File: src/rtl/acc_datapath_pkg.sv
// rtl/acc_datapath_pkg.sv - ALU opcodes, multiplier FSM states and flag bit positions for acc_datapath_p
package acc_datapath_pkg;

  typedef enum logic [2:0] {
    ALU_ADD  = 3'b000,
    ALU_SUB  = 3'b001,
    ALU_AND  = 3'b010,
    ALU_OR   = 3'b011,
    ALU_XOR  = 3'b100,
    ALU_NOT  = 3'b101,
    ALU_PASS = 3'b110,
    ALU_MUL  = 3'b111
  } alu_op_e;

  typedef enum logic [1:0] {
    IDLE = 2'd0,
    RUN  = 2'd1,
    DONE = 2'd2
  } mul_state_e;

  // Positions inside the {Z,N,C,V} flag vector
  localparam int FLG_Z = 3;
  localparam int FLG_N = 2;
  localparam int FLG_C = 1;
  localparam int FLG_V = 0;

endpackage

File: src/rtl/acc_mul_seq.sv
// rtl/acc_mul_seq.sv - iterative shift-add multiplier, one multiplier bit per cycle, start/busy/done handshake
module acc_mul_seq
  import acc_datapath_pkg::*;
#(
  parameter int DATA_W = 16
) (
  input  logic                  clk,
  input  logic                  rst_n,
  input  logic                  start,
  input  logic [DATA_W-1:0]     mcand,
  input  logic [DATA_W-1:0]     mplier,
  output logic                  busy,
  output logic                  done,
  output logic [2*DATA_W-1:0]   product
);

  localparam int CNT_W = $clog2(DATA_W);

  mul_state_e            state, state_nxt;
  logic [2*DATA_W-1:0]   mcand_q;
  logic [2*DATA_W-1:0]   prod_q;
  logic [DATA_W-1:0]     mplier_q;
  logic [CNT_W-1:0]      cnt;
  logic                  last_iter;

  assign last_iter = (cnt == CNT_W'(DATA_W - 1));

  always_ff @(posedge clk or negedge rst_n) begin
    if (!rst_n) state <= IDLE;
    else        state <= state_nxt;
  end

  always_comb begin
    state_nxt = state;
    case (state)
      IDLE:    if (start) state_nxt = RUN;
      RUN:     if (last_iter) state_nxt = DONE;
      DONE:    state_nxt = IDLE;
      default: state_nxt = IDLE;
    endcase
  end

  always_comb begin
    busy = 1'b0;
    done = 1'b0;
    case (state)
      RUN:     busy = 1'b1;
      DONE:    done = 1'b1;
      default: ;
    endcase
  end

  // Operands are latched only in IDLE, so later DR/AC traffic cannot disturb a running product
  always_ff @(posedge clk or negedge rst_n) begin
    if (!rst_n) begin
      mcand_q  <= '0;
      mplier_q <= '0;
      prod_q   <= '0;
      cnt      <= '0;
    end else begin
      case (state)
        IDLE: begin
          if (start) begin
            mcand_q  <= {{DATA_W{1'b0}}, mcand};
            mplier_q <= mplier;
            prod_q   <= '0;
            cnt      <= '0;
          end
        end
        RUN: begin
          if (mplier_q[0]) prod_q <= prod_q + mcand_q;
          mcand_q  <= mcand_q << 1;
          mplier_q <= mplier_q >> 1;
          cnt      <= cnt + CNT_W'(1);
        end
        default: ;
      endcase
    end
  end

  assign product = prod_q;

endmodule

File: src/rtl/acc_datapath_p.sv
// rtl/acc_datapath_p.sv - accumulator CPU datapath: AR/PC/DR/IR/AC/flags on one shared bus, optional MUL via ACC_DATAPATH_MUL_EN
module acc_datapath_p
  import acc_datapath_pkg::*;
#(
  parameter int DATA_W = 16,
  parameter int ADDR_W = 12,
  parameter int OPC_W  = 4
) (
  input  logic              clk,
  input  logic              rst_n,
  input  logic              ar_load,
  input  logic              pc_load,
  input  logic              pc_inc,
  input  logic              pc_bus,
  input  logic              dr_load,
  input  logic              dr_bus,
  input  logic              mem_bus,
  input  logic [DATA_W-1:0] mem_rdata,
  input  logic              ir_load,
  input  logic [2:0]        alu_sel,
  input  logic              ac_load,
  input  logic              ac_inc,
  input  logic              ac_clr,
  input  logic              alu_start,
  output logic              alu_busy,
  output logic              alu_done,
  output logic [ADDR_W-1:0] addr,
  output logic [DATA_W-1:0] acc,
  output logic [OPC_W-1:0]  instr,
  output logic [DATA_W-1:0] dr_out,
  output logic [3:0]        flags,
  output logic              bus_err
);

  localparam int MSB = DATA_W - 1;

  logic [DATA_W-1:0] bus, dr, ac, ac_nxt;
  logic [ADDR_W-1:0] ar, pc;
  logic [OPC_W-1:0]  ir;
  logic [3:0]        flg;
  logic              multi_drv, bus_err_q;
  logic              ac_we, c_nxt, v_nxt;
  logic              mul_busy, mul_done, mul_c;
  logic [DATA_W-1:0] mul_lo;
  logic [DATA_W:0]   sum_x, dif_x;
  alu_op_e           op;

  assign op        = alu_op_e'(alu_sel);
  assign multi_drv = (pc_bus & dr_bus) | (pc_bus & mem_bus) | (dr_bus & mem_bus);

  // Contention collapses the bus to zero rather than picking a winner
  always_comb begin
    bus = '0;
    if (!multi_drv) begin
      if (pc_bus)       bus = DATA_W'(pc);
      else if (dr_bus)  bus = dr;
      else if (mem_bus) bus = mem_rdata;
    end
  end

  always_ff @(posedge clk or negedge rst_n) begin
    if (!rst_n) begin
      ar        <= '0;
      pc        <= '0;
      dr        <= '0;
      ir        <= '0;
      bus_err_q <= 1'b0;
    end else begin
      bus_err_q <= multi_drv;
      if (ar_load) ar <= bus[ADDR_W-1:0];
      if (pc_load)     pc <= bus[ADDR_W-1:0];
      else if (pc_inc) pc <= pc + ADDR_W'(1);
      if (dr_load) dr <= bus;
      if (ir_load) ir <= bus[DATA_W-1 -: OPC_W];
    end
  end

  assign sum_x = {1'b0, ac} + {1'b0, dr};
  assign dif_x = {1'b0, ac} + {1'b0, ~dr} + (DATA_W+1)'(1);

  always_comb begin
    ac_we  = 1'b0;
    ac_nxt = ac;
    c_nxt  = flg[FLG_C];
    v_nxt  = flg[FLG_V];
    if (mul_done) begin
      ac_we  = 1'b1;
      ac_nxt = mul_lo;
      c_nxt  = mul_c;
      v_nxt  = 1'b0;
    end else if (!mul_busy) begin
      if (ac_clr) begin
        ac_we  = 1'b1;
        ac_nxt = '0;
      end else if (ac_load) begin
        ac_we = (op != ALU_MUL);
        case (op)
          ALU_ADD: begin
            ac_nxt = sum_x[MSB:0];
            c_nxt  = sum_x[DATA_W];
            v_nxt  = (ac[MSB] == dr[MSB]) && (sum_x[MSB] != ac[MSB]);
          end
          ALU_SUB: begin
            ac_nxt = dif_x[MSB:0];
            c_nxt  = dif_x[DATA_W];
            v_nxt  = (ac[MSB] != dr[MSB]) && (dif_x[MSB] != ac[MSB]);
          end
          ALU_AND:  ac_nxt = ac & dr;
          ALU_OR:   ac_nxt = ac | dr;
          ALU_XOR:  ac_nxt = ac ^ dr;
          ALU_NOT:  ac_nxt = ~ac;
          ALU_PASS: ac_nxt = dr;
          default:  ac_nxt = ac;
        endcase
      end else if (ac_inc) begin
        ac_we  = 1'b1;
        ac_nxt = ac + DATA_W'(1);
      end
    end
  end

  always_ff @(posedge clk or negedge rst_n) begin
    if (!rst_n) begin
      ac  <= '0;
      flg <= '0;
    end else if (ac_we) begin
      ac         <= ac_nxt;
      flg[FLG_Z] <= ~|ac_nxt;
      flg[FLG_N] <= ac_nxt[MSB];
      flg[FLG_C] <= c_nxt;
      flg[FLG_V] <= v_nxt;
    end
  end

`ifdef ACC_DATAPATH_MUL_EN
  logic [2*DATA_W-1:0] mul_prod;

  acc_mul_seq #(.DATA_W(DATA_W)) u_mul (
    .clk     (clk),
    .rst_n   (rst_n),
    .start   (alu_start && (op == ALU_MUL)),
    .mcand   (ac),
    .mplier  (dr),
    .busy    (mul_busy),
    .done    (mul_done),
    .product (mul_prod)
  );

  assign mul_lo = mul_prod[DATA_W-1:0];
  assign mul_c  = |mul_prod[2*DATA_W-1:DATA_W];
`else
  logic unused_start;
  assign unused_start = alu_start;
  assign mul_busy     = 1'b0;
  assign mul_done     = 1'b0;
  assign mul_lo       = '0;
  assign mul_c        = 1'b0;
`endif

  assign addr     = ar;
  assign acc      = ac;
  assign instr    = ir;
  assign dr_out   = dr;
  assign flags    = flg;
  assign bus_err  = bus_err_q;
  assign alu_busy = mul_busy;
  assign alu_done = mul_done;

endmodule

File: config.mk
export PLATFORM = ihp-sg13g2
export DESIGN_NAME = acc_datapath_p
export DESIGN_NICKNAME = d
export VERILOG_FILES = /design/src/rtl/acc_datapath_pkg.sv /design/src/rtl/acc_mul_seq.sv /design/src/rtl/acc_datapath_p.sv
export SDC_FILE = /design/constraint.sdc
export NUM_CORES = 1
export LEC_CHECK = 0
export BUFFER_PORTS_ARGS = -buffer_cell sg13g2_buf_2
export CAP_MARGIN = 20
export CORE_UTILIZATION = 55
export DETAILED_ROUTE_END_ITERATION = 16
export PLACE_DENSITY = 0.73
export SYNTH_ARGS = -nofsm -noshare
export SYNTH_HDL_FRONTEND = slang
export SYNTH_SLANG_ARGS = --single-unit
File: constraint.sdc
create_clock -name clk -period 2.5 [get_ports clk]
set_clock_uncertainty 0.15 [all_clocks]
set_input_delay 0.125 -clock clk [delete_from_list [all_inputs] [get_ports clk]]
set_output_delay 0.125 -clock clk [all_outputs]
set_load 0.01 [all_outputs]
==> After elaboration in Yosys (flattened, before gate mapping) <==
Index checks and enable logic that the tools add are counted.
{ "word_totals": {"in_bits": 33, "out_inout_bits": 55, "memories": 0, "mem_bits_rw": 0, "register_bits": 65, "rom_bits": 0, "latch_bits": 0} }
{ "classes": {"n_reduce_logical": 8, "eq_ne": 11, "n_addsub": 5, "n_lt_le_gt_ge": 0, "n_shift": 0, "n_mux": 15, "n_bitwise": 11, "mul": 0, "div": 0} }
{ "ops": {"columns": ["operator", "count"], "rows": [
  ["two-way mux 16 bit", 7],
  ["case mux 16 bit (7 select lines)", 1],
  ["adder 16 x 16 -> 17 bit", 2],
  ["NOT 16 bit", 2],
  ["two-way mux 12 bit", 2],
  ["adder 17 x 1 -> 17 bit (second input constant)", 1],
  ["adder 16 x 1 -> 16 bit (second input constant)", 1],
  ["bitwise AND 16 bit", 1],
  ["bitwise OR 16 bit", 1],
  ["OR reduction 16 bit", 1],
  ["bitwise XOR 16 bit", 1],
  ["adder 12 x 1 -> 12 bit (second input constant)", 1],
  ["== test 3 bit (second input constant)", 3],
  ["== test 3 x 2 -> 1 bit (second input constant)", 2],
  ["case mux 1 bit (2 select lines)", 2],
  ["AND reduction 4 bit", 1],
  ["nonzero test 2 bit", 2],
  ["bitwise AND 1 bit", 3],
  ["== test 3 x 1 -> 1 bit (second input constant)", 1],
  ["logical NOT 3 bit", 1],
  ["two-way mux 1 bit", 3],
  ["inequality test 1 bit", 3],
  ["inequality test 3 bit (second input constant)", 1],
  ["logical AND 1 bit", 2],
  ["other kinds (4)", 5]
]} }

==> Logic depth before layout (Yosys ltp) <==
Gate-level depths: netlist (run 1).
{ "logic_depth": {"depth_word": 8, "depth_mapped": 15, "ltp_nobuf": 12} }

==> Worst setup path before layout (run 1) <==
Ideal clock, no wire load.
{ "synth_path": {"path_kind": "register to register", "startpoint": "reg ac[1], in the netlist acc[1]", "endpoint": "reg flg[3], in the netlist flags[3]", "required_time_ns": 2.221, "setup_slack_ns": 0.258, "path_stages_with_launch": 14, "arrival_time_ns": 1.963, "n_path_buf": 2, "synth_period_minus_slack_ns": 2.242, "setup_ns": 0.129, "path_cell_list": "dfrbpq_1 > buf_4 > and4_1 > and4_1 > buf_2 > nand4_1 > xnor2_1 > a21oi_1 > and2_1 > a221oi_1 > and4_1 > and4_1 > nand4_1 > o21ai_1"} }
{ "synth_between": {"elab_chain_len": 7, "elab_cells_between_ends": 14} }
{ "synth_lines": {"columns": ["element", "line_no", "rtl"], "rows": [
  ["from (decl)", "acc_datapath_p.sv:37", "logic [DATA_W-1:0] bus, dr, ac, ac_nxt;"],
  ["from (signal assigned)", "acc_datapath_p.sv:127", "ac <= ac_nxt;"],
  ["adder 16 x 16 -> 17 bit", "acc_datapath_p.sv:79", "assign dif_x = {1'b0, ac} + {1'b0, ~dr} + (DATA_W+1)'(1);"],
  ["adder 17 x 1 -> 17 bit", "acc_datapath_p.sv:79", null],
  ["case mux 16 bit (7 select lines)", "acc_datapath_p.sv:97", "case (op)"],
  ["two-way mux 16 bit (*)", "acc_datapath_p.sv:95", "end else if (ac_load) begin"],
  ["two-way mux 16 bit (*)", "acc_datapath_p.sv:92", "if (ac_clr) begin"],
  ["OR reduction 16 bit (*)", "acc_datapath_p.sv:128", "flg[FLG_Z] <= ~|ac_nxt;"],
  ["logical NOT 1 bit (*)", "acc_datapath_p.sv:128", null],
  ["to (signal, indexed assignment)", "acc_datapath_p.sv:128", null],
  ["to (signal, indexed assignment)", "acc_datapath_p.sv:129", "flg[FLG_N] <= ac_nxt[MSB];"],
  ["to (signal, indexed assignment)", "acc_datapath_p.sv:130", "flg[FLG_C] <= c_nxt;"],
  ["to (decl)", "acc_datapath_p.sv:40", "logic [3:0] flg;"]
]} }
Every way passes the cells marked *; elsewhere a longest branch is shown, timed or not.
A chain may end at the register's enable or synchronous reset.

==> Worst setup path after layout (run 1) <==
{ "layout_path": {"startpoint": "reg ac[0], in the netlist acc[0]", "endpoint": "reg flg[3], in the netlist flags[3]"} }
Same word-level chain as after synthesis.

==> qor.csv, run 1 <==
metric,value,unit
peakVddDrop,0.01877,V
crit_family,simple AND/OR/NAND/NOR gates,
taps,0,
crit_slowest_cell,dfrbpq_2,
h-tree-depth,4,
grt_pass1_wl,44.68,mm
drt_iter0_markers,565,
violations,max-fanout violations,
status,"finished, violations left",
clkTransAtPathRegs,30,ps
yosysMostFrequentCell,nor2_1,
nets,1093,
ys.flop_type,dfrbpq_1,
hold_violations,0,
gp_congestion,0.5332,
io_buffers,84,
cp_common_cell,a221oi_1,
synthToLayoutAreaGrowth,21.65,%
setup_viol,0,
fmax,0.4015,GHz
die_x,175.0,µm
yosys_warnings,1,
start_util,56.75,%
ys_seq_area_share,29.07,%
io_pins,88,
tightest_slew,388.2,ps
grt.overflow.total,0,
rsz0062_at_grt,yes,
regToRegSetupSlack,9,ps
grt_usage,12.37,%
cp-end-kind,flip-flop,
yosys_register_bits,64,
maxCapViolations,0,
grt_pass1_vias,6842,
crit_end,flags[3]$_DFFE_PN0P_,
min_path_type,input port to flip-flop,
cp.depth,14,
cts.sinks,64,
die-area,30640,µm²
required,2510,ps
synth_common_cells,"nor2_1 (112), a21oi_1 (111), o21ai_1 (93), buf_1 (68), nand2_1 (68)",
drv_fanout,1,
synth_top_area_cell,dfrbpq_1,
synth_area_per_cell,12.29,µm²
drive_gt1_share,13.52,%
r2r-end,flags[3]$_DFFE_PN0P_,
whs,8.396,ps
antenna_found_initial,0,
core_area,19010,µm²
die_h,175.0,µm
power_density,289.2,nW/µm²
crit_path_start,acc[0]$_DFFE_PN0P_,
dr_total_vias,7206,
leakage,441.8,nW
postRouteAntennaNets,0,
drv_slew,0,
arrival,2500,ps
dp_hpwl,22.11,mm
grt_max_degree,17,
wl_per_cell,27.04,µm
worstSetupPathType,flip-flop to flip-flop,
dr.pass1.iters,5,
cp_cell_sequence,nand2b_2 -> a221oi_1 -> buf_2 -> or3_1 -> a221oi_1 -> buf_2 -> or4_1 -> a21oi_1 -> or3_1 -> and2_1 -> a221oi_1 -> and4_1 -> nand4_1 -> o21ai_1,
max-slew-margin-rel,84.52,%
critPathLaunchType,flip-flop,
clk_latency,300,ps
cts_root_buffer,buf_8,
ctsLongestPathBuffers,2,
fin_cells,1058,
routed_wl,28.61,mm
ys_types,36,
antenna-diode-count,0,
cts_tree,done,
yosysTopAreaCellShare,29.07,%
netlist_instances,878,
path_buf_inv,2,
drc_errors,0,
r2r-start,acc[0]$_DFFE_PN0P_,
rows,36,
syn_area,10790,µm²
period_needed,2491,ps
synthTopCellsByArea,"dfrbpq_1 (29%), a21oi_1 (9.3%), o21ai_1 (7.8%)",
worst-path-max-fanout,7,
cts_buffers,17,
viasPerCell,6.811,
r2r.worst_path.cells,14,
timing.final.crit_share,99.63,%
max_stage_delay,230,ps
placedCellCount,1007,
-- cell usage in the layout (no fill, tap or decap), drive strengths merged, types with 13 or more instances in the layout --
| cell | instances |
|---|---|
| o21ai | 93 |
| nor4 | 13 |
| nand2 | 68 |
| nand4 | 13 |
| nand2b | 21 |
| nand3 | 24 |
| a21o | 22 |
| xor2 | 13 |
| nor2b | 24 |
| buf | 248 |
| xnor2 | 30 |
| a21oi | 111 |
| dlygate4sd3 | 19 |
| dfrbpq | 64 |
| nor3 | 23 |
| inv | 40 |
| a22oi | 24 |
| nor2 | 114 |
| a221oi | 31 |
| and2 | 15 |
-- sequential cells by signal, indices dropped and copies added, names as in the netlist --
| signal | count |
|---|---|
| dr_out | 16 |
| acc | 15 |
| addr | 12 |
| pc | 12 |
| flags | 4 |
| instr | 4 |
| bus_err | 1 |
-- per-layer routing --
metal | vias to the layer above | share of wire (%) | wire, µm | track usage [%]
Metal5 | - | 0.28 | 79 | 0
Metal1 | 3457 | - | - | -
Metal3 | 418 | 43 | 12240 | 18.42
Metal2 | 3325 | 49 | 14110 | 32.14
Metal4 | 6 | 7.6 | 2179 | 0.5455
-- what timing repair did --
item	CTS	global route
setup buffers	3	12
pin swaps	3	22
hold buffers	19	0
gates resized for setup	0	28
endpoints found under the setup margin	3	7
endpoints found under the hold margin	26	0
-- power breakdown --
group	total (mW)	switching, mW	internal (mW)
Sequential	1.57	0.0701	1.50
Clock	1.33	0.375	0.956
Combinational	0.897	0.532	0.365
Total	3.79	0.977	2.82
-- cells by family after synthesis --
group	synth area share, %
muxes	1.850
buffers and inverters	8.764
xor gates and xnor gates	5.787
and+or+nand+nor	28.13
other	0.06729
AOI/OAI and AO/OA	26.34
DFF	29.07
-- how the worst min path moves through the flow --
stage / to / depth (start not counted) / start / slack, ps
finish: dr_out[13]$_DFFE_PN0P_ / 4 / mem_rdata[13] / 8
global route: dr_out[6]$_DFFE_PN0P_ / 5 / mem_rdata[6] / 5
CTS: dr_out[13]$_DFFE_PN0P_ / 4 / mem_rdata[13] / 2
detailed placement: acc[0]$_DFFE_PN0P_ / 2 / ac_clr / 140
global placement: addr[7]$_DFFE_PN0P_ / 2 / ar_load / 130
floorplan: acc[0]$_DFFE_PN0P_ / 0 / rst_n / 70
-- worst reg2reg max path: stages, from the launching register on --
cell and delay, ps:
dfrbpq_2 230, nand2b_2 120, a221oi_1 70, buf_2 110
or3_1 150, a221oi_1 170, buf_2 140, or4_1 160
a21oi_1 140, or3_1 190, and2_1 80, a221oi_1 180
and4_1 220, nand4_1 140, o21ai_1 100
-- per-stage QoR --
step	setup TNS [ps]	area (µm²)	util (%)	setup slack [ps]	total power, mW
after floorplan	0	10790	-	258.2	2.121
final	0	13120	69.03	9.371	3.795
after global routing	-716.1	13120	69.03	-180.4	3.951
after global placement	0	11790	62.05	63.85	2.356
after detailed placement	-104.1	11790	62.05	-39.78	2.382
after CTS	0	12890	67.79	15.48	3.750
-- cell type report --
class	instances	area, µm²
clock buffers	17	749.3
fillers	995	5886
inverters	40	221.4
multi-input cells	685	6819
flip-flops and latches	64	3150
tie cells	2	14.52
repair buffers	250	2168
Power figures use the tool's default switching activity.
==> run 2, diff against run 1 <==
--- a/config.mk
+++ b/config.mk
@@ -6,10 +6,12 @@
 export NUM_CORES = 1
 export LEC_CHECK = 0
 export BUFFER_PORTS_ARGS = -buffer_cell sg13g2_buf_2
-export CAP_MARGIN = 20
+export CAP_MARGIN = 10
 export CORE_UTILIZATION = 55
+export CTS_BUF_LIST = sg13g2_buf_2 sg13g2_buf_4 sg13g2_buf_8
 export DETAILED_ROUTE_END_ITERATION = 16
 export PLACE_DENSITY = 0.73
+export SETUP_SLACK_MARGIN = 0.5
 export SYNTH_ARGS = -nofsm -noshare
 export SYNTH_HDL_FRONTEND = slang
 export SYNTH_SLANG_ARGS = --single-unit
==> qor.csv, run 2 (synthesized netlist as in run 1, its figures left out) <==
metric,value,unit,change
status,"finished, violations left",,unchanged
maxCapViolations,0,,unchanged
ctsLongestPathBuffers,2,,unchanged
drc_errors,0,,unchanged
p_clk_share,27.3,%,was 35.1%
whs,49.93,ps,was 8.396 ps
cts_root_buffer,buf_8,,unchanged
postPlaceCellArea,11900,µm²,was 11790 µm²
die-area,30640,µm²,unchanged
dr_wl_metal3,12.37,mm,was 12.24 mm
core_area,19010,µm²,unchanged
max-slew-margin-rel,82.66,%,was 84.52%
grt_max_degree,17,,unchanged
period_needed,2530,ps,was 2491 ps
largest_reg_flops,16,,unchanged
io_pins,88,,unchanged
min-delay-start,ac_load,,was mem_rdata[13]
crit_slowest_cell,a221oi_1,,was dfrbpq_2
dr.pass1.iters,4,,was 5
grt_pass1_wl,44.51,mm,was 44.68 mm
antenna_found_initial,0,,unchanged
metal4WireLength,2.196,mm,was 2.179 mm
antenna-diode-count,0,,unchanged
drive_gt1_share,17.45,%,was 13.52%
postRouteAntennaNets,0,,unchanged
critPathLaunchType,flip-flop,,unchanged
worstSetupPathType,flip-flop to flip-flop,,unchanged
io_buffers,84,,unchanged
peakVddDrop,0.007619,V,was 0.01877 V
die_h,175.0,µm,unchanged
seq_power_share,45.4,%,was 41.3%
drv_slew,0,,unchanged
max_stage_delay,250,ps,was 230 ps
n_fill_cell,997,,was 995
drt_iter0_markers,668,,was 565
fin_ws,-29.68,ps,was 9.371 ps
p_switching,949.7,µW,was 977.1 µW
cp_cell_sequence,buf_2 -> inv_2 -> buf_2 -> a221oi_1 -> a221oi_1 -> buf_4 -> nor4_2 -> buf_2 -> o21ai_1 -> and4_1 -> a221oi_1 -> buf_1 -> buf_2 -> buf_1 -> buf_1 -> buf_1 -> buf_1 -> buf_1 -> buf_1 -> buf_1 -> inv_1,,was nand2b_2 -> a221oi_1 -> buf_2 -> or3_1 -> a221oi_1 -> buf_2 -> or4_1 -> a21oi_1 -> or3_1 -> and2_1 -> a221oi_1 -> and4_1 -> nand4_1 -> o21ai_1
grt_usage,12.37,%,about the same
fin_cells,1100,,was 1058
placedCellCount,1009,,was 1007
min_path_type,input port to flip-flop,,unchanged
setup_viol,4,,was 0
comb_power_share,27.4,%,was 23.6%
dp_slack,-16.07,ps,was -39.78 ps
p_sw_share,27.53,%,was 25.75%
utilization,69.44,%,was 69.03%
tightest_slew,434.8,ps,was 388.2 ps
rows,36,,unchanged
rsz0062_at_grt,yes,,unchanged
drv_fanout,1,,unchanged
leakage,435.9,nW,was 441.8 nW
layout_commonest_cell,buf_1,,unchanged
cp-end-kind,flip-flop,,unchanged
power_density,261.3,nW/µm²,was 289.2 nW/µm²
dp_hpwl,22.00,mm,was 22.11 mm
layout_common_cells,"buf_1 (153), buf_2 (123), nor2_1 (111)",,"was buf_1 (137), nor2_1 (111), a21oi_1 (109)"
h-tree-depth,4,,unchanged
arrival,2500,ps,about the same
viasPerCell,6.595,,was 6.811
nets,1120,,was 1093
synthToLayoutAreaGrowth,22.37,%,was 21.65%
cts_tree,done,,unchanged
wl_metal2,13.90,mm,was 14.11 mm
grt.overflow.total,0,,unchanged
timing.final.crit_share,101.2,%,was 99.63%
clkTransAtPathRegs,30,ps,about the same
r2r-start,dr_out[2]$_DFFE_PN0P_,,was acc[0]$_DFFE_PN0P_
routed_wl,28.50,mm,was 28.61 mm
cts_buffers,17,,unchanged
p_total,3.450,mW,was 3.795 mW
fin_setup_tns,-110.2,ps,was 0 ps
clk_latency,230,ps,was 300 ps
final_cell_area,13200,µm²,was 13120 µm²
dr_total_vias,7254,,was 7206
taps,0,,unchanged
hold_violations,0,,unchanged
fmax,0.3953,GHz,was 0.4015 GHz
internal_power,2.500,mW,was 2.817 mW
required,2470,ps,was 2510 ps
crit_path_start,dr_out[2]$_DFFE_PN0P_,,was acc[0]$_DFFE_PN0P_
die_x,175.0,µm,unchanged
gp_congestion,0.5180,,was 0.5332
cp_common_cell,buf_1,,was a221oi_1
start_util,56.75,%,unchanged
worst-path-max-fanout,6,,was 7
cts.sinks,64,,unchanged
violations,"max-fanout violations, negative setup slack",,was max-fanout violations
grt_pass1_vias,6719,,was 6842
wl_per_cell,25.91,µm,was 27.04 µm
==> run 2: cell types whose count changed in the layout (fill, tap and decap cells not counted), moves of 6 or more <==
cell and delta:
a21oi_2 +6, buf_1 +16, a21oi_1 -6, buf_16 -16, buf_8 +21, buf_2 +31
dlygate4sd3_1 -10
==> run 2: path summary, 6_finish.rpt <==
path | slack (ps) | depth (start not counted) | endpoint
max in group asynchronous | 1260 | 4 | acc[9]$_DFFE_PN0P_
setup / recovery | -30 | 21 | acc[9]$_DFFE_PN0P_
hold / removal | 50 | 5 | acc[1]$_DFFE_PN0P_
min in group asynchronous | 350 | 2 | addr[7]$_DFFE_PN0P_
setup reg to reg | -30 | 21 | acc[9]$_DFFE_PN0P_
hold reg to reg | 150 | 2 | addr[11]$_DFFE_PN0P_
==> run 2: layout make-up <==
class / count / area [µm²] / area share [%]
Clock buffer: 32 / 537.1 / 4.069
Timing Repair Buffer: 277 / 2384 / 18.06
Multi-Input combinational cell: 685 / 6891 / 52.21
Inverter: 40 / 221.4 / 1.677
Sequential cell: 64 / 3152 / 23.88
Tie cell: 2 / 14.52 / 0.1100
==> run 2: power groups by stage <==
stage,Clock (mW),Sequential (mW),Combinational (mW)
after floorplan,0,1.56,0.576
after global placement,0,1.57,0.799
after detailed placement,0,1.57,0.824
after CTS,0.948,1.56,0.886
after global routing,0.996,1.57,1.03
final,0.940,1.56,0.945
==> run 2: metal layers <==
metal | part of all wire (%) | vias up | GRT usage (%)
Metal1 | - | 3536 | -
Metal2 | 49 | 3320 | 31.65
Metal3 | 43 | 393 | 18.93
Metal4 | 7.7 | 5 | 0.3833
Metal5 | 0.12 | - | 0
==> run 2: timing repair <==
action / in CTS / in global routing
pin swaps: 22 / 30
resized for setup: 31 / 17
hold buffers: 9 / 0
hold endpoints to repair: 19 / 0
setup buffers: 29 / 21
endpoints found under the setup margin: 9 / 10
==> run 2: critical path, delay by kind of cell, from the launching register on <==
kind            cells  cell delay (ps)
compound gates      4              660
flops               1              230
simple gates        2              210
buf+inv            15             1180
==> run 3, diff against run 2 <==
--- a/config.mk
+++ b/config.mk
@@ -7,10 +7,12 @@
 export LEC_CHECK = 0
 export BUFFER_PORTS_ARGS = -buffer_cell sg13g2_buf_2
 export CAP_MARGIN = 10
-export CORE_UTILIZATION = 55
+export CORE_ASPECT_RATIO = 0.5
+export CORE_UTILIZATION = 50
 export CTS_BUF_LIST = sg13g2_buf_2 sg13g2_buf_4 sg13g2_buf_8
+export CTS_CLUSTER_SIZE = 4
 export DETAILED_ROUTE_END_ITERATION = 16
-export PLACE_DENSITY = 0.73
+export PLACE_DENSITY = 0.67
 export SETUP_SLACK_MARGIN = 0.5
 export SYNTH_ARGS = -nofsm -noshare
 export SYNTH_HDL_FRONTEND = slang
==> qor.csv, run 3 (synthesized netlist as in run 1, its figures left out) <==
metric,value,unit,change
path_buf_inv,5,,was 15
status,"finished, violations left",,unchanged
drt_iter0_markers,620,,was 668
die_h,138.9,µm,was 175.0 µm
drv_slew,0,,unchanged
max_stage_delay,210,ps,was 250 ps
grt_usage,11.16,%,was 12.37%
power_density,263.6,nW/µm²,was 261.3 nW/µm²
worstSetupPathType,flip-flop to flip-flop,,unchanged
io_buffers,84,,unchanged
timing.final.crit_share,100.9,%,was 101.2%
start_util,50.97,%,was 56.75%
regToRegSetupSlack,-20,ps,was -30 ps
clkTransAtPathRegs,30,ps,about the same
cp.depth,17,,was 21
crit_path_start,acc[2]$_DFFE_PN0P_,,was dr_out[2]$_DFFE_PN0P_
leakage,566.2,nW,was 435.9 nW
period_needed,2522,ps,was 2530 ps
dr_total_vias,7041,,was 7254
dp_hpwl,21.88,mm,was 22.00 mm
postRouteAntennaNets,0,,unchanged
cts_root_buffer,buf_8,,unchanged
setup_viol,1,,was 4
taps,0,,unchanged
whs,55.95,ps,was 49.93 ps
cp_cell_sequence,buf_2 -> a21oi_2 -> nor2b_2 -> a21o_1 -> a221oi_1 -> buf_2 -> buf_1 -> buf_1 -> o21ai_1 -> a21o_1 -> nand4_1 -> and2_2 -> nor4_2 -> buf_2 -> and4_1 -> nand4_1 -> o21ai_1,,was buf_2 -> inv_2 -> buf_2 -> a221oi_1 -> a221oi_1 -> buf_4 -> nor4_2 -> buf_2 -> o21ai_1 -> and4_1 -> a221oi_1 -> buf_1 -> buf_2 -> buf_1 -> buf_1 -> buf_1 -> buf_1 -> buf_1 -> buf_1 -> buf_1 -> inv_1
die_x,242.7,µm,was 175.0 µm
drv_fanout,1,,unchanged
routed_wl,28.45,mm,was 28.50 mm
synthToLayoutAreaGrowth,21.31,%,was 22.37%
rows,27,,was 36
rsz0062_at_grt,yes,,unchanged
grt_max_degree,17,,unchanged
tightest_slew,390.3,ps,was 434.8 ps
maxCapViolations,0,,unchanged
grt_pass1_vias,6866,,was 6719
drc_errors,0,,unchanged
fin_ws,-22.05,ps,was -29.68 ps
gr-usage-metal3,19.01,%,was 18.93%
antenna_found_initial,0,,unchanged
layout_commonest_cell,buf_1,,unchanged
worst-path-max-fanout,6,,unchanged
r2r-start,acc[2]$_DFFE_PN0P_,,was dr_out[2]$_DFFE_PN0P_
critPathLaunchType,flip-flop,,unchanged
io_pins,88,,unchanged
crit_end,flags[3]$_DFFE_PN0P_,,was acc[9]$_DFFE_PN0P_
clk_latency,230,ps,about the same
h-tree-depth,4,,unchanged
antenna-diode-count,0,,unchanged
nets,1120,,unchanged
max-slew-margin-rel,84.43,%,was 82.66%
r2r.worst_path.cells,17,,was 21
layout_common_cells,"buf_1 (166), buf_2 (115), nor2_1 (110)",,"was buf_1 (153), buf_2 (123), nor2_1 (111)"
drive_gt1_share,16.09,%,was 17.45%
use_metal2,26.21,%,was 31.65%
grt_pass1_wl,44.33,mm,was 44.51 mm
min_path_type,input port to flip-flop,,unchanged
wl_per_cell,25.86,µm,was 25.91 µm
cts_tree,done,,unchanged
largest_reg_flops,16,,unchanged
fmax,0.3965,GHz,was 0.3953 GHz
viasPerCell,6.401,,was 6.595
ctsLongestPathBuffers,2,,unchanged
dr.pass1.iters,4,,unchanged
peakVddDrop,0.006458,V,was 0.007619 V
busiest_layer,Metal2,,unchanged
gp_congestion,0.5238,,was 0.5180
n_fill_cell,1181,,was 997
cp-end-kind,flip-flop,,unchanged
cts.sinks,64,,unchanged
crit_slowest_cell,dfrbpq_2,,was a221oi_1
r2r-end,flags[3]$_DFFE_PN0P_,,was acc[9]$_DFFE_PN0P_
core_area,21160,µm²,was 19010 µm²
required,2450,ps,was 2470 ps
violations,"max-fanout violations, negative setup slack",,unchanged
die-area,33700,µm²,was 30640 µm²
cp_common_cell,buf_2,,was buf_1
crit_family,simple AND/OR/NAND/NOR gates,,was buffers and inverters
arrival,2470,ps,was 2500 ps
grtUsagemetal4,0.09115,%,was 0.3833%
fin_setup_tns,-22.05,ps,was -110.2 ps
grt.overflow.total,0,,unchanged
hold_violations,0,,unchanged
cts_buffers,17,,unchanged
==> run 3: repair_timing <==
item	CTS	global route
endpoints found under the hold margin	16	0
setup buffers	26	14
endpoints found under the setup margin	9	12
hold buffers	8	0
pin swaps	21	33
gates resized for setup	14	20
==> run 3: final cells by class <==
class / count / area, µm² / area share (%)
multi-input combinational: 685 / 6868 / 52.48
timing repair buffer: 277 / 2295 / 17.54
tie: 2 / 14.52 / 0.1109
clock buffer: 32 / 537.1 / 4.104
inverter: 40 / 221.4 / 1.692
sequential: 64 / 3150 / 24.07
==> run 3: per-layer routing <==
layer | part of all wire [%] | vias to the layer above | wire length (µm)
Metal1 | - | 3532 | -
Metal2 | 47 | 3219 | 13390
Metal3 | 48 | 280 | 13520
Metal4 | 5.3 | 10 | 1496
Metal5 | 0.16 | - | 45
==> run 3: per-stage QoR <==
| stage | total power [mW] | area, µm² | setup slack (ps) | std cells | util, % |
|---|---|---|---|---|---|
| 2_1_floorplan | 2.131 | 10870 | 350.9 | 879 | - |
| 5_1_grt | 3.623 | 13090 | -184.7 | 1100 | 61.83 |
| 4_1_cts | 3.416 | 12880 | 75.17 | 1086 | 60.87 |
| 6_report | 3.449 | 13090 | -22.05 | 1100 | 61.83 |
| 3_3_place_gp | 2.387 | 11980 | 8.444 | 1020 | 56.59 |
| 3_5_place_dp | 2.401 | 11980 | -19.06 | 1020 | 56.59 |
==> run 3: worst min path at each step <==
stage	to	slack (ps)	from	cells past startpoint
final	acc[1]$_DFFE_PN0P_	60	ac_clr	4
after floorplan	acc[10]$_DFFE_PN0P_	70	rst_n	0
after detailed placement	addr[4]$_DFFE_PN0P_	140	addr[4]$_DFFE_PN0P_	2
after CTS	acc[1]$_DFFE_PN0P_	30	ac_clr	4
after global routing	acc[1]$_DFFE_PN0P_	50	ac_clr	4
after global placement	addr[11]$_DFFE_PN0P_	130	addr[11]$_DFFE_PN0P_	2
==> run 3: worst register-to-register path, stage delays in order (launching register included) <==
cell and delay [ps]:
dfrbpq_2 210, buf_2 90, a21oi_2 60, nor2b_2 100, a21o_1 160, a221oi_1 150, buf_2 130, buf_1 80
buf_1 70, o21ai_1 90, a21o_1 120, nand4_1 170, and2_2 150, nor4_2 130, buf_2 120, and4_1 170
nand4_1 130, o21ai_1 110
==> run 3: power by group <==
group	switching (mW)	internal, mW
Sequential	0.0710	1.50
Clock	0.356	0.609
Combinational	0.536	0.382
